==> config.mk <==
export PLATFORM = ihp-sg13g2
export DESIGN_NAME = call_stack_ctrl
export DESIGN_NICKNAME = d
export VERILOG_FILES = /design/src/rtl/cpu_pkg.sv /design/src/rtl/stack_ptr.sv /design/src/rtl/call_stack_ctrl.sv
export SDC_FILE = /design/constraint.sdc
export NUM_CORES = 1
export LEC_CHECK = 0
export BUFFER_PORTS_ARGS = -buffer_cell sg13g2_buf_2
export CAP_MARGIN = 40
export CORE_UTILIZATION = 45
export CTS_BUF_LIST = sg13g2_buf_8 sg13g2_buf_16
export CTS_CLUSTER_SIZE = 8
export DETAILED_ROUTE_END_ITERATION = 8
export GPL_ROUTABILITY_DRIVEN = 0
export PLACE_DENSITY = 0.81
export SYNTH_ARGS = -nofsm -noshare
export SYNTH_HDL_FRONTEND = slang
export SYNTH_SLANG_ARGS = --single-unit
export TNS_END_PERCENT = 100
==> constraint.sdc <==
create_clock -name clk -period 1.1 [get_ports clk]
set_input_delay 0.11 -clock clk [delete_from_list [all_inputs] [get_ports clk]]
set_output_delay 0.11 -clock clk [all_outputs]
set_load 0.05 [all_outputs]
==> src/rtl/cpu_pkg.sv <==
// Shared CPU constants and the call-stack controller's state and error encodings.
// Imported by the register file, the control unit and the stack controller.
package cpu_pkg;

  localparam int PC_W        = 8;
  localparam int DATA_W      = 32;
  localparam int ADDR_W      = 3;
  localparam int STACK_BASE  = 7;
  localparam int STACK_DEPTH = 4;
  localparam int DEPTH_W     = $clog2(STACK_DEPTH + 1);

  typedef enum logic [2:0] {
    ST_IDLE,
    ST_PUSH,
    ST_POP_ADDR,
    ST_POP_WAIT,
    ST_DONE
  } stack_state_e;

  // Pending error reason, held from the IDLE decision until the DONE pulse.
  typedef enum logic [1:0] {
    ERR_NONE,
    ERR_OVF,
    ERR_UNF,
    ERR_BOTH
  } stack_err_e;

endpackage

==> src/rtl/stack_ptr.sv <==
// Stack pointer and entry counter for a downward-growing stack in the register file.
// A push moves sp down one slot, a pop moves it back up; full/empty come from depth.
module stack_ptr #(
  parameter int ADDR_W      = cpu_pkg::ADDR_W,
  parameter int STACK_BASE  = cpu_pkg::STACK_BASE,
  parameter int STACK_DEPTH = cpu_pkg::STACK_DEPTH,
  parameter int DEPTH_W     = $clog2(STACK_DEPTH + 1)
) (
  input  logic               clk,
  input  logic               reset,
  input  logic               inc,
  input  logic               dec,
  output logic [ADDR_W-1:0]  sp,
  output logic [DEPTH_W-1:0] depth,
  output logic               full,
  output logic               empty
);

  logic [ADDR_W-1:0]  sp_q, sp_d;
  logic [DEPTH_W-1:0] depth_q, depth_d;

  assign full  = (depth_q == DEPTH_W'(STACK_DEPTH));
  assign empty = (depth_q == '0);

  // The full/empty guards keep sp inside the stack window even if a caller misbehaves.
  always_comb begin
    sp_d    = sp_q;
    depth_d = depth_q;
    if (inc && !full) begin
      sp_d    = sp_q - ADDR_W'(1);
      depth_d = depth_q + DEPTH_W'(1);
    end else if (dec && !empty) begin
      sp_d    = sp_q + ADDR_W'(1);
      depth_d = depth_q - DEPTH_W'(1);
    end
  end

  always_ff @(posedge clk) begin
    if (reset) begin
      sp_q    <= ADDR_W'(STACK_BASE);
      depth_q <= '0;
    end else begin
      sp_q    <= sp_d;
      depth_q <= depth_d;
    end
  end

  assign sp    = sp_q;
  assign depth = depth_q;

endmodule

==> src/rtl/call_stack_ctrl.sv <==
// CALL/RET front end for the register-file stack region: turns requests into RF
// writes/reads, tracks depth, flags overflow/underflow and returns the popped PC.
module call_stack_ctrl #(
  parameter int PC_W        = cpu_pkg::PC_W,
  parameter int DATA_W      = cpu_pkg::DATA_W,
  parameter int ADDR_W      = cpu_pkg::ADDR_W,
  parameter int STACK_BASE  = cpu_pkg::STACK_BASE,
  parameter int STACK_DEPTH = cpu_pkg::STACK_DEPTH,
  parameter int RD_LAT      = 1
) (
  input  logic                               clk,
  input  logic                               reset,
  input  logic                               call_req,
  input  logic                               ret_req,
  input  logic [PC_W-1:0]                    call_pc,
  output logic                               busy,
  output logic                               done,
  output logic [PC_W-1:0]                    ret_pc,
  output logic                               err_ovf,
  output logic                               err_unf,
  output logic                               err_both,
  output logic [$clog2(STACK_DEPTH+1)-1:0]   depth,
  output logic                               rf_we,
  output logic [ADDR_W-1:0]                  rf_ws,
  output logic [DATA_W-1:0]                  rf_wd,
  output logic [ADDR_W-1:0]                  rf_rs,
  input  logic [DATA_W-1:0]                  rf_rd
);

  import cpu_pkg::*;

  localparam int DEPTH_W = $clog2(STACK_DEPTH + 1);
  localparam int CNT_W   = 2;

  stack_state_e      state_q, state_d;
  stack_err_e        err_q, err_d;
  logic [CNT_W-1:0]  cnt_q, cnt_d;

  logic              busy_q, busy_d;
  logic              done_q, done_d;
  logic [PC_W-1:0]   ret_pc_q, ret_pc_d;
  logic              err_ovf_q, err_ovf_d;
  logic              err_unf_q, err_unf_d;
  logic              err_both_q, err_both_d;
  logic              rf_we_q, rf_we_d;
  logic [ADDR_W-1:0] rf_ws_q, rf_ws_d;
  logic [DATA_W-1:0] rf_wd_q, rf_wd_d;
  logic [ADDR_W-1:0] rf_rs_q, rf_rs_d;

  logic [ADDR_W-1:0]  sp;
  logic [DEPTH_W-1:0] sp_depth;
  logic               sp_full, sp_empty;
  logic               sp_inc, sp_dec;
  logic [PC_W-1:0]    next_pc;
  logic               unused_rd_hi;

  assign next_pc      = call_pc + PC_W'(1);
  assign unused_rd_hi = ^rf_rd;

  stack_ptr #(
    .ADDR_W      (ADDR_W),
    .STACK_BASE  (STACK_BASE),
    .STACK_DEPTH (STACK_DEPTH),
    .DEPTH_W     (DEPTH_W)
  ) u_stack_ptr (
    .clk   (clk),
    .reset (reset),
    .inc   (sp_inc),
    .dec   (sp_dec),
    .sp    (sp),
    .depth (sp_depth),
    .full  (sp_full),
    .empty (sp_empty)
  );

  // Next-state and registered-output decode; every output is a flop loaded from here.
  always_comb begin
    state_d    = state_q;
    err_d      = err_q;
    cnt_d      = cnt_q;
    done_d     = 1'b0;
    err_ovf_d  = 1'b0;
    err_unf_d  = 1'b0;
    err_both_d = 1'b0;
    ret_pc_d   = ret_pc_q;
    rf_we_d    = 1'b0;
    rf_ws_d    = rf_ws_q;
    rf_wd_d    = rf_wd_q;
    rf_rs_d    = rf_rs_q;
    sp_inc     = 1'b0;
    sp_dec     = 1'b0;

    case (state_q)
      ST_IDLE: begin
        if (call_req && ret_req) begin
          err_d   = ERR_BOTH;
          state_d = ST_DONE;
        end else if (call_req) begin
          if (sp_full) begin
            err_d   = ERR_OVF;
            state_d = ST_DONE;
          end else begin
            state_d = ST_PUSH;
            rf_we_d = 1'b1;
            rf_ws_d = sp;
            rf_wd_d = DATA_W'(next_pc);
          end
        end else if (ret_req) begin
          if (sp_empty) begin
            err_d   = ERR_UNF;
            state_d = ST_DONE;
          end else begin
            state_d = ST_POP_ADDR;
            rf_rs_d = sp + ADDR_W'(1);
            cnt_d   = CNT_W'(RD_LAT);
          end
        end
      end

      // The RF commits the write on the edge that leaves PUSH, so sp/depth move there too.
      ST_PUSH: begin
        sp_inc  = 1'b1;
        state_d = ST_DONE;
      end

      ST_POP_ADDR, ST_POP_WAIT: begin
        if (cnt_q == '0) begin
          ret_pc_d = rf_rd[PC_W-1:0];
          sp_dec   = 1'b1;
          state_d  = ST_DONE;
        end else begin
          cnt_d   = cnt_q - CNT_W'(1);
          state_d = ST_POP_WAIT;
        end
      end

      ST_DONE: begin
        done_d     = 1'b1;
        err_ovf_d  = (err_q == ERR_OVF);
        err_unf_d  = (err_q == ERR_UNF);
        err_both_d = (err_q == ERR_BOTH);
        err_d      = ERR_NONE;
        state_d    = ST_IDLE;
      end

      default: state_d = ST_IDLE;
    endcase

    busy_d = (state_d != ST_IDLE);
  end

  // Reset drops any operation in flight; a write already taken by the RF is simply forgotten.
  always_ff @(posedge clk) begin
    if (reset) begin
      state_q    <= ST_IDLE;
      err_q      <= ERR_NONE;
      cnt_q      <= '0;
      busy_q     <= 1'b0;
      done_q     <= 1'b0;
      ret_pc_q   <= '0;
      err_ovf_q  <= 1'b0;
      err_unf_q  <= 1'b0;
      err_both_q <= 1'b0;
      rf_we_q    <= 1'b0;
      rf_ws_q    <= '0;
      rf_wd_q    <= '0;
      rf_rs_q    <= '0;
    end else begin
      state_q    <= state_d;
      err_q      <= err_d;
      cnt_q      <= cnt_d;
      busy_q     <= busy_d;
      done_q     <= done_d;
      ret_pc_q   <= ret_pc_d;
      err_ovf_q  <= err_ovf_d;
      err_unf_q  <= err_unf_d;
      err_both_q <= err_both_d;
      rf_we_q    <= rf_we_d;
      rf_ws_q    <= rf_ws_d;
      rf_wd_q    <= rf_wd_d;
      rf_rs_q    <= rf_rs_d;
    end
  end

  assign busy     = busy_q;
  assign done     = done_q;
  assign ret_pc   = ret_pc_q;
  assign err_ovf  = err_ovf_q;
  assign err_unf  = err_unf_q;
  assign err_both = err_both_q;
  assign depth    = sp_depth;
  assign rf_we    = rf_we_q;
  assign rf_ws    = rf_ws_q;
  assign rf_wd    = rf_wd_q;
  assign rf_rs    = rf_rs_q;

endmodule

==> impl_metrics.prom, run 1 <==
# TYPE chip_impl_metric gauge
chip_impl_info{name="status",value="complete, no violations"} 1
chip_impl_metric{name="drc",unit=""} 0
chip_impl_info{name="critical_path.slowest_cell",value="sg13g2_dfrbpq_1"} 1
chip_impl_metric{name="tap_cells",unit=""} 0
chip_impl_metric{name="crit_fanout",unit=""} 8
chip_impl_metric{name="grt_first_pass_wirelength",unit="um"} 11600
chip_impl_metric{name="final-hold-violation-count",unit=""} 0
chip_impl_metric{name="max_clock_buf_depth",unit=""} 2
chip_impl_metric{name="cpPeakStageDelay",unit="ns"} 0.23
chip_impl_metric{name="post_route_cells_drive_above_1_share",unit="%"} 23.9
chip_impl_info{name="synth_flop_cell",value="sg13g2_dfrbpq_1"} 1
chip_impl_metric{name="antenna_violations_before_repair",unit=""} 0
chip_impl_metric{name="die-height",unit="um"} 128
chip_impl_metric{name="die_w",unit="um"} 128
chip_impl_metric{name="switchingPower",unit="W"} 0.000712
chip_impl_metric{name="fp.coreArea",unit="mm2"} 0.00840
chip_impl_metric{name="drv_fanout",unit=""} 0
chip_impl_info{name="clock_tree.root_cell",value="sg13g2_buf_8"} 1
chip_impl_metric{name="area_occupied_by_multi_input_gates",unit="mm2"} 0.00155
chip_impl_metric{name="cts_htree_levels",unit=""} 3
chip_impl_metric{name="vias",unit=""} 1758
chip_impl_metric{name="pwr-share-seq",unit="%"} 59.8
chip_impl_info{name="criticalPathCategory",value="flop to flop"} 1
chip_impl_metric{name="grt_pass1_vias",unit=""} 1844
chip_impl_metric{name="synthesis.area",unit="mm2"} 0.00390
chip_impl_info{name="grt.busiest_layer",value="Metal2"} 1
chip_impl_metric{name="post-dp-hpwl",unit="um"} 6040
chip_impl_metric{name="grt_use_metal2",unit="%"} 17.9
chip_impl_metric{name="iteration_0_drc_count_of_the_detailed_router",unit=""} 73
chip_impl_metric{name="path_clk_slew",unit="ns"} 0.03
chip_impl_metric{name="tritoncts.num_buffers",unit=""} 9
chip_impl_metric{name="starting_density",unit="%"} 46.4
chip_impl_metric{name="area_delta_synth_final",unit="%"} 26.4
chip_impl_metric{name="power_density",unit="mW/mm2"} 715
chip_impl_metric{name="achievable-frequency",unit="MHz"} 961
chip_impl_metric{name="netSwitchingFraction",unit="%"} 20.2
chip_impl_metric{name="pre_cts_slack",unit="ns"} 0.0595
chip_impl_metric{name="max-cap-violations",unit=""} 0
chip_impl_metric{name="post-route-worst-setup-slack",unit="ns"} 0.0589
chip_impl_metric{name="routed_via_density",unit=""} 4.94
chip_impl_metric{name="power.combinational.fraction",unit="%"} 11.3
chip_impl_metric{name="yosysWarnings",unit=""} 1
chip_impl_metric{name="rows",unit=""} 24
chip_impl_metric{name="synth_cells",unit=""} 239
chip_impl_metric{name="grt_overflow",unit=""} 0
chip_impl_metric{name="skew",unit="ns"} 0.00211
chip_impl_info{name="min_path_type",value="input port to flop"} 1
chip_impl_metric{name="post_drt_wl_per_cell",unit="um"} 21.1
chip_impl_info{name="worst_setup_path_end_kind",value="flop"} 1
chip_impl_metric{name="grt.metal4_usage",unit="%"} 0.117
chip_impl_info{name="tritoncts",value="built"} 1
chip_impl_metric{name="clkSinkCount",unit=""} 41
chip_impl_info{name="grt_setup_unrepaired",value="false"} 1
chip_impl_metric{name="global_route.usage.total",unit="%"} 6.61
chip_impl_metric{name="timing.final.crit_share",unit="%"} 94.6
chip_impl_metric{name="leakagePower",unit="nW"} 242
chip_impl_metric{name="detail_route.first_pass.iterations",unit=""} 4
chip_impl_metric{name="die_area",unit="mm2"} 0.0164
chip_impl_metric{name="metal3_usage",unit="%"} 9.49
chip_impl_metric{name="place.port_buffers",unit=""} 50
chip_impl_metric{name="fillCellCount",unit=""} 462
chip_impl_metric{name="critPathArrivalTime",unit="ns"} 1.09
chip_impl_info{name="crit_path_cell_trace",value="nor2_2 > nand2_2 > or3_2 > buf_2 > nor2_1 > nor3_2"} 1
chip_impl_metric{name="drtAntennaViolNets",unit=""} 0
chip_impl_metric{name="worst_pin_slew",unit="ns"} 0.212
chip_impl_metric{name="r2r_setup_slack",unit="ns"} 0.06
chip_impl_metric{name="finalCoreUtilization",unit="%"} 58.7
chip_impl_metric{name="finalCriticalPeriod",unit="ns"} 1.04
chip_impl_metric{name="finalSetupViolCount",unit=""} 0
chip_impl_metric{name="critPathRequiredTime",unit="ns"} 1.15
chip_impl_metric{name="yosys.cell_types.count",unit=""} 37
chip_impl_metric{name="fin_nets",unit=""} 395
chip_impl_metric{name="detail_route.wirelength",unit="um"} 7500
chip_impl_metric{name="post-layout-total-power",unit="W"} 0.00353
chip_impl_metric{name="cellInternalPower",unit="W"} 0.00281
chip_impl_metric{name="postSynthAreaPerCell",unit="um2"} 16.3
chip_impl_metric{name="storage_cell_area",unit="mm2"} 0.00202
chip_impl_metric{name="totalNegativeSetupSlack",unit="ns"} 0
chip_impl_metric{name="grt_start_max_net_pins",unit=""} 9
chip_impl_metric{name="clockPowerShare",unit="%"} 28.9
chip_impl_metric{name="max_slew_margin",unit="%"} 91.5
chip_impl_metric{name="clock_latency_late_sink",unit="ns"} 0.17
chip_impl_metric{name="synth_sequential_area_ratio",unit="%"} 51.5
chip_impl_metric{name="final_cell_count_no_fill",unit=""} 356
chip_impl_metric{name="antennaDiodeCount",unit=""} 0
chip_impl_metric{name="ys_ff_latch",unit=""} 41
chip_impl_metric{name="vdd_drop_max",unit="mV"} 5.47
chip_impl_metric{name="drv_slew",unit=""} 0
chip_impl_metric{name="placed_cells",unit=""} 337
chip_impl_metric{name="boundaryPins",unit=""} 99
chip_impl_info{name="timing.critical_path.from_type",value="flop"} 1
timing repair:
action / in CTS / in global routing
setup endpoints to repair: 0 / 3
hold buffers: 0 / 0
setup buffers: 0 / 3
resized for setup: 0 / 3
stage by stage:
step,hold WS (ns),cell area (um2)
floorplan,0.191,4370
global placement,0.274,4650
detailed placement,0.278,4650
CTS,0.102,4900
global route,0.0938,4930
finish,0.110,4930
worst paths after layout:
| kind | start | to | cells past startpoint |
|---|---|---|---|
| setup / recovery | state_q[1]$_SDFF_PP0_ | rf_wd[2]$_SDFFE_PP0P_ | 6 |
| hold / removal | rf_rd[1] | ret_pc[1]$_SDFFE_PP0P_ | 3 |
| setup reg to reg | state_q[1]$_SDFF_PP0_ | rf_wd[2]$_SDFFE_PP0P_ | 6 |
| hold reg to reg | err_q[0]$_SDFFE_PP0P_ | err_unf$_SDFF_PP0_ | 1 |
power groups by stage:
stage / Sequential [W] / Combinational, W / Clock [W]
after floorplan: 0.00219 / 0.000238 / 0
after global placement: 0.00212 / 0.000380 / 0
after detailed placement: 0.00213 / 0.000388 / 0
after CTS: 0.00211 / 0.000390 / 0.00104
after global routing: 0.00211 / 0.000429 / 0.00111
final: 0.00211 / 0.000397 / 0.00102
Yosys cell counts, types with 2 or more instances:
| master | number | area (um2) |
|---|---|---|
| sg13g2_a21o_1 | 2 | 25.4 |
| sg13g2_a21oi_1 | 21 | 191 |
| sg13g2_a221oi_1 | 3 | 43.5 |
| sg13g2_a22oi_1 | 3 | 32.5 |
| sg13g2_and2_1 | 4 | 36.3 |
| sg13g2_and4_1 | 2 | 29.0 |
| sg13g2_buf_1 | 27 | 196 |
| sg13g2_buf_2 | 2 | 18.1 |
| sg13g2_buf_8 | 3 | 70.8 |
| sg13g2_dfrbpq_1 | 41 | 2010 |
| sg13g2_inv_1 | 4 | 21.8 |
| sg13g2_inv_2 | 2 | 14.5 |
| sg13g2_mux2_1 | 3 | 54.4 |
| sg13g2_nand2_1 | 37 | 269 |
| sg13g2_nand2_2 | 2 | 21.8 |
| sg13g2_nand2b_1 | 3 | 27.2 |
| sg13g2_nand3_1 | 2 | 18.1 |
| sg13g2_nand3b_1 | 2 | 25.4 |
| sg13g2_nor2_1 | 22 | 160 |
| sg13g2_nor2_2 | 2 | 21.8 |
| sg13g2_nor2b_1 | 3 | 27.2 |
| sg13g2_nor2b_2 | 3 | 38.1 |
| sg13g2_nor3_1 | 4 | 36.3 |
| sg13g2_nor3_2 | 5 | 81.6 |
| sg13g2_nor4_1 | 2 | 21.8 |
| sg13g2_o21ai_1 | 8 | 72.6 |
| sg13g2_or2_1 | 6 | 54.4 |
| sg13g2_or3_2 | 2 | 29.0 |
| sg13g2_xnor2_1 | 8 | 116 |
| sg13g2_xor2_1 | 4 | 58.1 |
kinds of logic (layout without fill, tap and decap cells):
logic type	after synthesis	after routing	share of synthesized area, %
AO/OA/AOI/OAI	38	38	9.71
XOR/XNOR	12	12	4.46
buffers and inverters	39	93	8.60
flip-flops	41	41	51.5
multiplexers	3	3	1.39
other	2	65	0.372
AND/OR/NAND/NOR	104	104	24.0
placed cells by master, fill, tap and decap left out, types with 5 or more instances in the layout:
cell	Yosys	routed
sg13g2_a21oi_1	21	21
sg13g2_buf_1	27	18
sg13g2_buf_2	2	53
sg13g2_buf_8	3	9
sg13g2_dfrbpq_1	41	37
sg13g2_inv_1	4	11
sg13g2_nand2_1	37	37
sg13g2_nor2_1	22	22
sg13g2_nor3_2	5	5
sg13g2_o21ai_1	8	8
sg13g2_or2_1	6	6
sg13g2_tiehi	1	41
sg13g2_tielo	1	24
sg13g2_xnor2_1	8	8
per-layer routing:
| metal | up-vias | wire length [um] | share of wire [%] |
|---|---|---|---|
| Metal1 | 963 | - | - |
| Metal2 | 765 | 4470 | 60 |
| Metal3 | 30 | 2850 | 38 |
| Metal4 | 0 | 174 | 2.3 |
| Metal5 | - | 0 | 0 |
sequential cells by signal, summed over array words and instances, names as in the netlist, 2 cells and up:
name / flops
cnt_q: 2
err_q: 2
ret_pc: 8
rf_rs: 3
rf_wd: 8
rf_ws: 3
state_q: 3
u_stack_ptr.depth: 3
u_stack_ptr.sp: 3
cell type report:
type / count / area share [%]
inverter: 6 / 0.736
sequential: 41 / 40.9
clock buffer: 9 / 4.30
clock inverter: 7 / 0.773
tie: 65 / 9.57
timing repair buffer: 71 / 12.4
multi-input combinational: 157 / 31.3
worst max-delay path, delay by kind of cell (launching register included):
kind,cells,cell delay [ns]
AND/OR/NAND/NOR,5,0.57
flip-flops,1,0.23
buffers and inverters,1,0.12
Note: power is estimated with default switching activity, not from simulation.
==> inputs of run 2 (changes only) <==
--- a/config.mk
+++ b/config.mk
@@ -12,7 +12,9 @@
 export CTS_CLUSTER_SIZE = 8
 export DETAILED_ROUTE_END_ITERATION = 8
 export GPL_ROUTABILITY_DRIVEN = 0
-export PLACE_DENSITY = 0.81
+export MAX_ROUTING_LAYER = Metal4
+export PLACE_DENSITY = 0.84
+export SLEW_MARGIN = 15
 export SYNTH_ARGS = -nofsm -noshare
 export SYNTH_HDL_FRONTEND = slang
 export SYNTH_SLANG_ARGS = --single-unit
==> constraint.sdc (replaced) <==
create_clock -name clk -period 0.85 [get_ports clk]
set_input_delay 0.085 -clock clk [delete_from_list [all_inputs] [get_ports clk]]
set_output_delay 0.085 -clock clk [all_outputs]
set_load 0.05 [all_outputs]
==> run 2 against run 1 <==
Compared with the run above:
- register-to-register slack lost 0.25 ns
- clock power grew 31%
- the flow now finishes with violations (negative setup slack)
- global-route usage grew 3.3 points
- critical path type unchanged
- routed wire length grew 18%
- non-clock buffer count grew 41
- critical endpoint is now u_stack_ptr.sp[2]$_SDFFE_PP1P_
- flip-flop and latch count is the same
==> impl_metrics.prom, run 2 (synthesis gave the netlist of run 1 again) <==
# TYPE chip_impl_metric gauge
chip_impl_info{name="status",value="finished, violations left"} 1
chip_impl_info{name="violations_in_the_final_reports",value="negative setup slack"} 1
chip_impl_metric{name="power.combinational.fraction",unit="%"} 14.0
chip_impl_metric{name="post-layout-total-power",unit="W"} 0.00473
chip_impl_metric{name="detail_route.first_pass.iterations",unit=""} 4
chip_impl_info{name="grt_setup_unrepaired",value="true"} 1
chip_impl_metric{name="cellInternalPower",unit="W"} 0.00374
chip_impl_metric{name="post_drt_wl_per_cell",unit="um"} 22.3
chip_impl_metric{name="timing.final.crit_share",unit="%"} 122
chip_impl_metric{name="worst_pin_slew",unit="ns"} 0.203
chip_impl_metric{name="area_delta_synth_final",unit="%"} 45.2
chip_impl_metric{name="vias",unit=""} 1949
chip_impl_metric{name="critPathRequiredTime",unit="ns"} 0.90
chip_impl_metric{name="routed_via_density",unit=""} 4.91
chip_impl_metric{name="skew",unit="ns"} 0.00375
chip_impl_metric{name="grt_start_max_net_pins",unit=""} 9
chip_impl_metric{name="iteration_0_drc_count_of_the_detailed_router",unit=""} 117
chip_impl_metric{name="tap_cells",unit=""} 0
chip_impl_info{name="clock_tree.root_cell",value="sg13g2_buf_8"} 1
chip_impl_metric{name="global_route.usage.total",unit="%"} 9.88
chip_impl_metric{name="antennaDiodeCount",unit=""} 0
chip_impl_metric{name="finalCriticalPeriod",unit="ns"} 1.04
chip_impl_metric{name="drtAntennaViolNets",unit=""} 0
chip_impl_metric{name="grt_overflow",unit=""} 0
chip_impl_metric{name="drv_slew",unit=""} 0
chip_impl_metric{name="drc",unit=""} 0
chip_impl_metric{name="max_slew_margin",unit="%"} 91.9
chip_impl_metric{name="critPathArrivalTime",unit="ns"} 1.09
chip_impl_metric{name="fp.coreArea",unit="mm2"} 0.00840
chip_impl_info{name="timing.critical_path.from_type",value="flop"} 1
chip_impl_metric{name="path_clk_slew",unit="ns"} 0.03
chip_impl_metric{name="clock_latency_late_sink",unit="ns"} 0.17
chip_impl_metric{name="boundaryPins",unit=""} 99
chip_impl_metric{name="place.port_buffers",unit=""} 50
chip_impl_info{name="min_path_type",value="input port to flop"} 1
chip_impl_metric{name="max-cap-violations",unit=""} 0
chip_impl_metric{name="clockPowerShare",unit="%"} 28.2
chip_impl_metric{name="final-hold-violation-count",unit=""} 0
chip_impl_info{name="criticalPathCategory",value="flop to flop"} 1
chip_impl_metric{name="post_route_cells_drive_above_1_share",unit="%"} 37.3
chip_impl_info{name="final_cell_mix",value="62 x sg13g2_buf_2, 41 x sg13g2_tiehi, 37 x sg13g2_buf_1, 35 x sg13g2_dfrbpq_1, 26 x sg13g2_nand2_1"} 1
chip_impl_metric{name="placed_inst_area",unit="mm2"} 0.00501
chip_impl_metric{name="max_clock_buf_depth",unit=""} 2
chip_impl_metric{name="hold_buffers",unit=""} 0
chip_impl_metric{name="fin_nets",unit=""} 436
chip_impl_metric{name="crit_fanout",unit=""} 4
chip_impl_info{name="worst_setup_path_end_kind",value="flop"} 1
chip_impl_metric{name="switchingPower",unit="W"} 0.000997
chip_impl_metric{name="pwr-share-seq",unit="%"} 57.8
chip_impl_metric{name="antenna_violations_before_repair",unit=""} 0
chip_impl_metric{name="clkSinkCount",unit=""} 41
chip_impl_metric{name="power_density",unit="mW/mm2"} 835
chip_impl_metric{name="finish.instance_area",unit="mm2"} 0.00567
chip_impl_metric{name="vdd_drop_max",unit="mV"} 4.81
chip_impl_info{name="layout_commonest_cell",value="sg13g2_buf_2"} 1
chip_impl_metric{name="cts_htree_levels",unit=""} 3
chip_impl_metric{name="grt_first_pass_wirelength",unit="um"} 12700
chip_impl_metric{name="tritoncts.num_buffers",unit=""} 9
chip_impl_metric{name="grt_pass1_vias",unit=""} 2037
chip_impl_metric{name="die-height",unit="um"} 128
chip_impl_metric{name="post-dp-hpwl",unit="um"} 6230
chip_impl_info{name="tritoncts",value="built"} 1
chip_impl_metric{name="detail_route.wirelength",unit="um"} 8870
chip_impl_metric{name="finalSetupViolCount",unit=""} 28
chip_impl_metric{name="die_area",unit="mm2"} 0.0164
chip_impl_metric{name="post-route-worst-setup-slack",unit="ns"} -0.190
chip_impl_metric{name="rows",unit=""} 24
chip_impl_metric{name="achievable-frequency",unit="MHz"} 962
chip_impl_metric{name="starting_density",unit="%"} 46.4
chip_impl_metric{name="netSwitchingFraction",unit="%"} 21.1
chip_impl_metric{name="leakagePower",unit="nW"} 213
chip_impl_metric{name="die_w",unit="um"} 128
chip_impl_metric{name="drv_fanout",unit=""} 0
==> run 2: routing by layer <==
metal | vias up | global-route usage (%) | wire [um]
Metal1 | 1048 | - | -
Metal5 | - | - | 0
Metal3 | 42 | 10.2 | 3260
Metal4 | 0 | 0.467 | 256
Metal2 | 859 | 18.9 | 5350
==> run 2: path summary, 6_finish.rpt <==
kind | start | endpoint | slack (ns) | cells past startpoint
max reg2reg | u_stack_ptr.depth[1]$_SDFFE_PP0P_ | u_stack_ptr.sp[2]$_SDFFE_PP1P_ | -0.19 | 5
min | rf_rd[7] | ret_pc[7]$_SDFFE_PP0P_ | 0.08 | 3
min reg2reg | err_q[0]$_SDFFE_PP0P_ | err_unf$_SDFF_PP0_ | 0.29 | 1
max | u_stack_ptr.depth[1]$_SDFFE_PP0P_ | u_stack_ptr.sp[2]$_SDFFE_PP1P_ | -0.19 | 5
==> run 2: through the flow <==
| stage | util (%) | setup TNS (ns) | hold slack, ns | setup WS (ns) | instances |
|---|---|---|---|---|---|
| 2_1_floorplan | - | -3.62 | 0.166 | -0.211 | 302 |
| 3_3_place_gp | 59.6 | -1.57 | 0.255 | -0.109 | 372 |
| 3_5_place_dp | 59.6 | -2.42 | 0.257 | -0.154 | 372 |
| 4_1_cts | 64.4 | -2.25 | 0.0708 | -0.147 | 393 |
| 5_1_grt | 67.4 | -4.99 | 0.0753 | -0.248 | 397 |
| 6_report | 67.4 | -3.05 | 0.0835 | -0.190 | 397 |
==> run 2: power by group through the flow <==
| stage | logic, W | registers (W) | clock network [W] |
|---|---|---|---|
| finish | 0.000663 | 0.00273 | 0.00134 |
| global route | 0.000705 | 0.00274 | 0.00144 |
| CTS | 0.000576 | 0.00273 | 0.00136 |
| detailed placement | 0.000549 | 0.00275 | 0 |
| global placement | 0.000537 | 0.00275 | 0 |
| floorplan | 0.000321 | 0.00284 | 0 |
==> run 2: timing repair <==
item                       4_1_cts  5_1_grt
pin swaps                       16       21
setup buffers                    6        4
setup endpoints to repair       36       40
resized for setup               27       31
==> run 2: layout make-up <==
| cell class | instances | area, um2 |
|---|---|---|
| sequential | 41 | 2020 |
| clock inverter | 7 | 38.1 |
| fill | 389 | 2740 |
| multi-input combinational | 157 | 1720 |
| tie | 65 | 472 |
| inverter | 6 | 47.2 |
| timing repair buffer | 112 | 1160 |
| clock buffer | 9 | 212 |
==> run 2: worst max-delay path, cell delays in order, from the launching register on <==
cell and delay (ns):
sg13g2_dfrbpq_2 0.19, sg13g2_or2_1 0.15, sg13g2_o21ai_1 0.20, sg13g2_a21oi_2 0.11
sg13g2_o21ai_1 0.07, sg13g2_mux2_1 0.19
==> inputs of run 3 (changes only) <==
--- a/config.mk
+++ b/config.mk
@@ -18,4 +18,4 @@
 export SYNTH_ARGS = -nofsm -noshare
 export SYNTH_HDL_FRONTEND = slang
 export SYNTH_SLANG_ARGS = --single-unit
-export TNS_END_PERCENT = 100
+export TNS_END_PERCENT = 20
==> run 3 against run 2 <==
Compared with the run above:
- the flow still finishes with violations (negative setup slack)
- first-iteration DRC count increased by 35%
- global-route usage is essentially flat
- combinational power is 12% lower
- via count fell by 0.26%
- sequential power about the same
- fmax decreased by 1.2%
- utilization fell by 4.1 points
- sequential share of layout area increased by 2.3 points
==> impl_metrics.prom, run 3 (synthesis gave the netlist of run 1 again) <==
# TYPE chip_impl_metric gauge
chip_impl_info{name="tritoncts",value="built"} 1
chip_impl_metric{name="antennaDiodeCount",unit=""} 0
chip_impl_metric{name="place.port_buffers",unit=""} 50
chip_impl_metric{name="post-route-worst-setup-slack",unit="ns"} -0.202
chip_impl_metric{name="final-hold-violation-count",unit=""} 0
chip_impl_metric{name="post_drt_wl_per_cell",unit="um"} 22.0
chip_impl_info{name="violations_in_the_final_reports",value="negative setup slack"} 1
chip_impl_metric{name="drv_fanout",unit=""} 0
chip_impl_metric{name="rows",unit=""} 24
chip_impl_metric{name="leakagePower",unit="nW"} 224
chip_impl_metric{name="power_density",unit="mW/mm2"} 873
chip_impl_metric{name="drtAntennaViolNets",unit=""} 0
chip_impl_metric{name="grt_pass1_vias",unit=""} 1974
chip_impl_metric{name="detail_route.first_pass.iterations",unit=""} 4
chip_impl_metric{name="worst_pin_slew",unit="ns"} 0.234
chip_impl_metric{name="grt_first_pass_wirelength",unit="um"} 12500
chip_impl_metric{name="clkSinkCount",unit=""} 41
chip_impl_metric{name="boundaryPins",unit=""} 99
chip_impl_metric{name="routed_via_density",unit=""} 5.04
chip_impl_metric{name="fp.coreArea",unit="mm2"} 0.00840
chip_impl_metric{name="global_route.usage.total",unit="%"} 9.84
chip_impl_info{name="clock_tree.root_cell",value="sg13g2_buf_8"} 1
chip_impl_metric{name="vias",unit=""} 1944
chip_impl_metric{name="tritoncts.num_buffers",unit=""} 9
chip_impl_info{name="criticalPathCategory",value="flop to flop"} 1
chip_impl_metric{name="post-layout-total-power",unit="W"} 0.00465
chip_impl_metric{name="post_route_cells_drive_above_1_share",unit="%"} 29.8
chip_impl_info{name="final_cell_mix",value="58 x sg13g2_buf_2, 41 x sg13g2_tiehi, 36 x sg13g2_dfrbpq_1, 36 x sg13g2_buf_1, 34 x sg13g2_nand2_1"} 1
chip_impl_metric{name="finalSetupViolCount",unit=""} 37
chip_impl_metric{name="fin_nets",unit=""} 425
chip_impl_metric{name="finalCriticalPeriod",unit="ns"} 1.05
chip_impl_metric{name="switchingPower",unit="W"} 0.000968
chip_impl_metric{name="die-height",unit="um"} 128
chip_impl_metric{name="critPathRequiredTime",unit="ns"} 0.90
chip_impl_metric{name="timing.final.crit_share",unit="%"} 124
chip_impl_metric{name="r2r_setup_slack",unit="ns"} -0.20
chip_impl_metric{name="detail_route.wirelength",unit="um"} 8490
chip_impl_metric{name="max-cap-violations",unit=""} 0
chip_impl_metric{name="cts_htree_levels",unit=""} 3
chip_impl_metric{name="clock_latency_late_sink",unit="ns"} 0.17
chip_impl_metric{name="drc",unit=""} 0
chip_impl_info{name="min_path_type",value="input port to flop"} 1
chip_impl_metric{name="iteration_0_drc_count_of_the_detailed_router",unit=""} 158
chip_impl_metric{name="max_slew_margin",unit="%"} 90.7
chip_impl_info{name="worst_setup_path_end_kind",value="flop"} 1
chip_impl_metric{name="fillCellCount",unit=""} 433
chip_impl_metric{name="worst_hold_path.num_cells",unit=""} 3
chip_impl_metric{name="achievable-frequency",unit="MHz"} 950
chip_impl_metric{name="area_delta_synth_final",unit="%"} 36.4
chip_impl_metric{name="pwr-share-seq",unit="%"} 58.8
chip_impl_metric{name="die_w",unit="um"} 128
chip_impl_metric{name="power.combinational.fraction",unit="%"} 12.5
chip_impl_metric{name="finalCoreUtilization",unit="%"} 63.4
chip_impl_metric{name="starting_density",unit="%"} 46.4
chip_impl_metric{name="drv_slew",unit=""} 0
chip_impl_metric{name="grt_overflow",unit=""} 0
chip_impl_metric{name="crit_fanout",unit=""} 3
chip_impl_metric{name="vdd_drop_max",unit="mV"} 11.6
chip_impl_metric{name="antenna_violations_before_repair",unit=""} 0
chip_impl_metric{name="clockPowerShare",unit="%"} 28.7
chip_impl_metric{name="path_clk_slew",unit="ns"} 0.03
chip_impl_metric{name="max_clock_buf_depth",unit=""} 2
chip_impl_metric{name="netSwitchingFraction",unit="%"} 20.8
chip_impl_info{name="grt_setup_unrepaired",value="true"} 1
chip_impl_metric{name="worstRegToRegCells",unit=""} 5
chip_impl_info{name="timing.critical_path.from_type",value="flop"} 1
chip_impl_metric{name="tap_cells",unit=""} 0
chip_impl_metric{name="cellInternalPower",unit="W"} 0.00368
chip_impl_metric{name="critPathArrivalTime",unit="ns"} 1.10
chip_impl_metric{name="grt_start_max_net_pins",unit=""} 9
chip_impl_metric{name="fin_hold_ws",unit="ns"} 0.0865
chip_impl_info{name="layout_commonest_cell",value="sg13g2_buf_2"} 1
chip_impl_metric{name="skew",unit="ns"} 0.00267
chip_impl_info{name="status",value="finished, violations left"} 1
chip_impl_metric{name="die_area",unit="mm2"} 0.0164
chip_impl_metric{name="post-dp-hpwl",unit="um"} 6280
[run 3: changes by cell type in the layout (fill, tap and decap cells not counted), moves of 7 or more]
cell,before,now
sg13g2_nand2_1,26,34
sg13g2_nor2_2,16,9
sg13g2_nand2_2,13,5
sg13g2_nor2_1,8,15
sg13g2_buf_8,21,13
[run 3: final cells by class]
class                   count  area, um2  area share [%]
clock buffers               9        212            3.99
clock inverters             7       38.1           0.716
inverters                   6       36.3           0.681
multi-input cells         157       1620            30.5
flip-flops and latches     41       2020            37.9
tie cells                  65        472            8.86
repair buffers            101        925            17.4
[run 3: what timing repair did]
| item | CTS | global route |
|---|---|---|
| pin swaps | 16 | 8 |
| hold buffers | 0 | 0 |
| setup buffers | 5 | 4 |
| endpoints found under the setup margin | 37 | 41 |
| endpoints found under the hold margin | 0 | 0 |
| gates resized for setup | 12 | 22 |
[run 3: path summary, 6_finish.rpt]
| path | start | end |
|---|---|---|
| setup / recovery | u_stack_ptr.depth[1]$_SDFFE_PP0P_ | u_stack_ptr.sp[2]$_SDFFE_PP1P_ |
| hold / removal | rf_rd[2] | ret_pc[2]$_SDFFE_PP0P_ |
| setup reg to reg | u_stack_ptr.depth[1]$_SDFFE_PP0P_ | u_stack_ptr.sp[2]$_SDFFE_PP1P_ |
| hold reg to reg | err_q[0]$_SDFFE_PP0P_ | err_unf$_SDFF_PP0_ |
[run 3: power groups by stage]
stage          Clock (W)  Combinational (W)  Sequential, W
2_1_floorplan          0           0.000308        0.00284
3_3_place_gp           0           0.000516        0.00275
3_5_place_dp           0           0.000528        0.00275
4_1_cts          0.00135           0.000536        0.00273
5_1_grt          0.00145           0.000623        0.00274
6_report         0.00133           0.000581        0.00273
[run 3: layer usage]
metal	wire length, um	GRT usage [%]	vias to the layer above	share of wire (%)
Metal5	0	-	-	0
Metal4	402	0.467	0	4.7
Metal3	3110	9.49	61	37
Metal2	4990	19.7	857	59
Metal1	-	-	1026	-
[run 3: critical path, stage by stage, from the launching register on]
cell and delay, ns:
sg13g2_dfrbpq_2 0.19, sg13g2_or2_1 0.14, sg13g2_o21ai_1 0.22, sg13g2_a21oi_2 0.13
sg13g2_o21ai_1 0.07, sg13g2_mux2_1 0.18
[run 3: stage by stage]
stage / instances / instance area (um2) / TNS [ns] / worst slack [ns]
CTS: 382 / 5180 / -2.10 / -0.137
floorplan: 302 / 4370 / -3.88 / -0.211
global placement: 361 / 4850 / -1.90 / -0.107
global route: 386 / 5330 / -5.36 / -0.226
detailed placement: 361 / 4850 / -2.53 / -0.137
finish: 386 / 5330 / -3.31 / -0.202
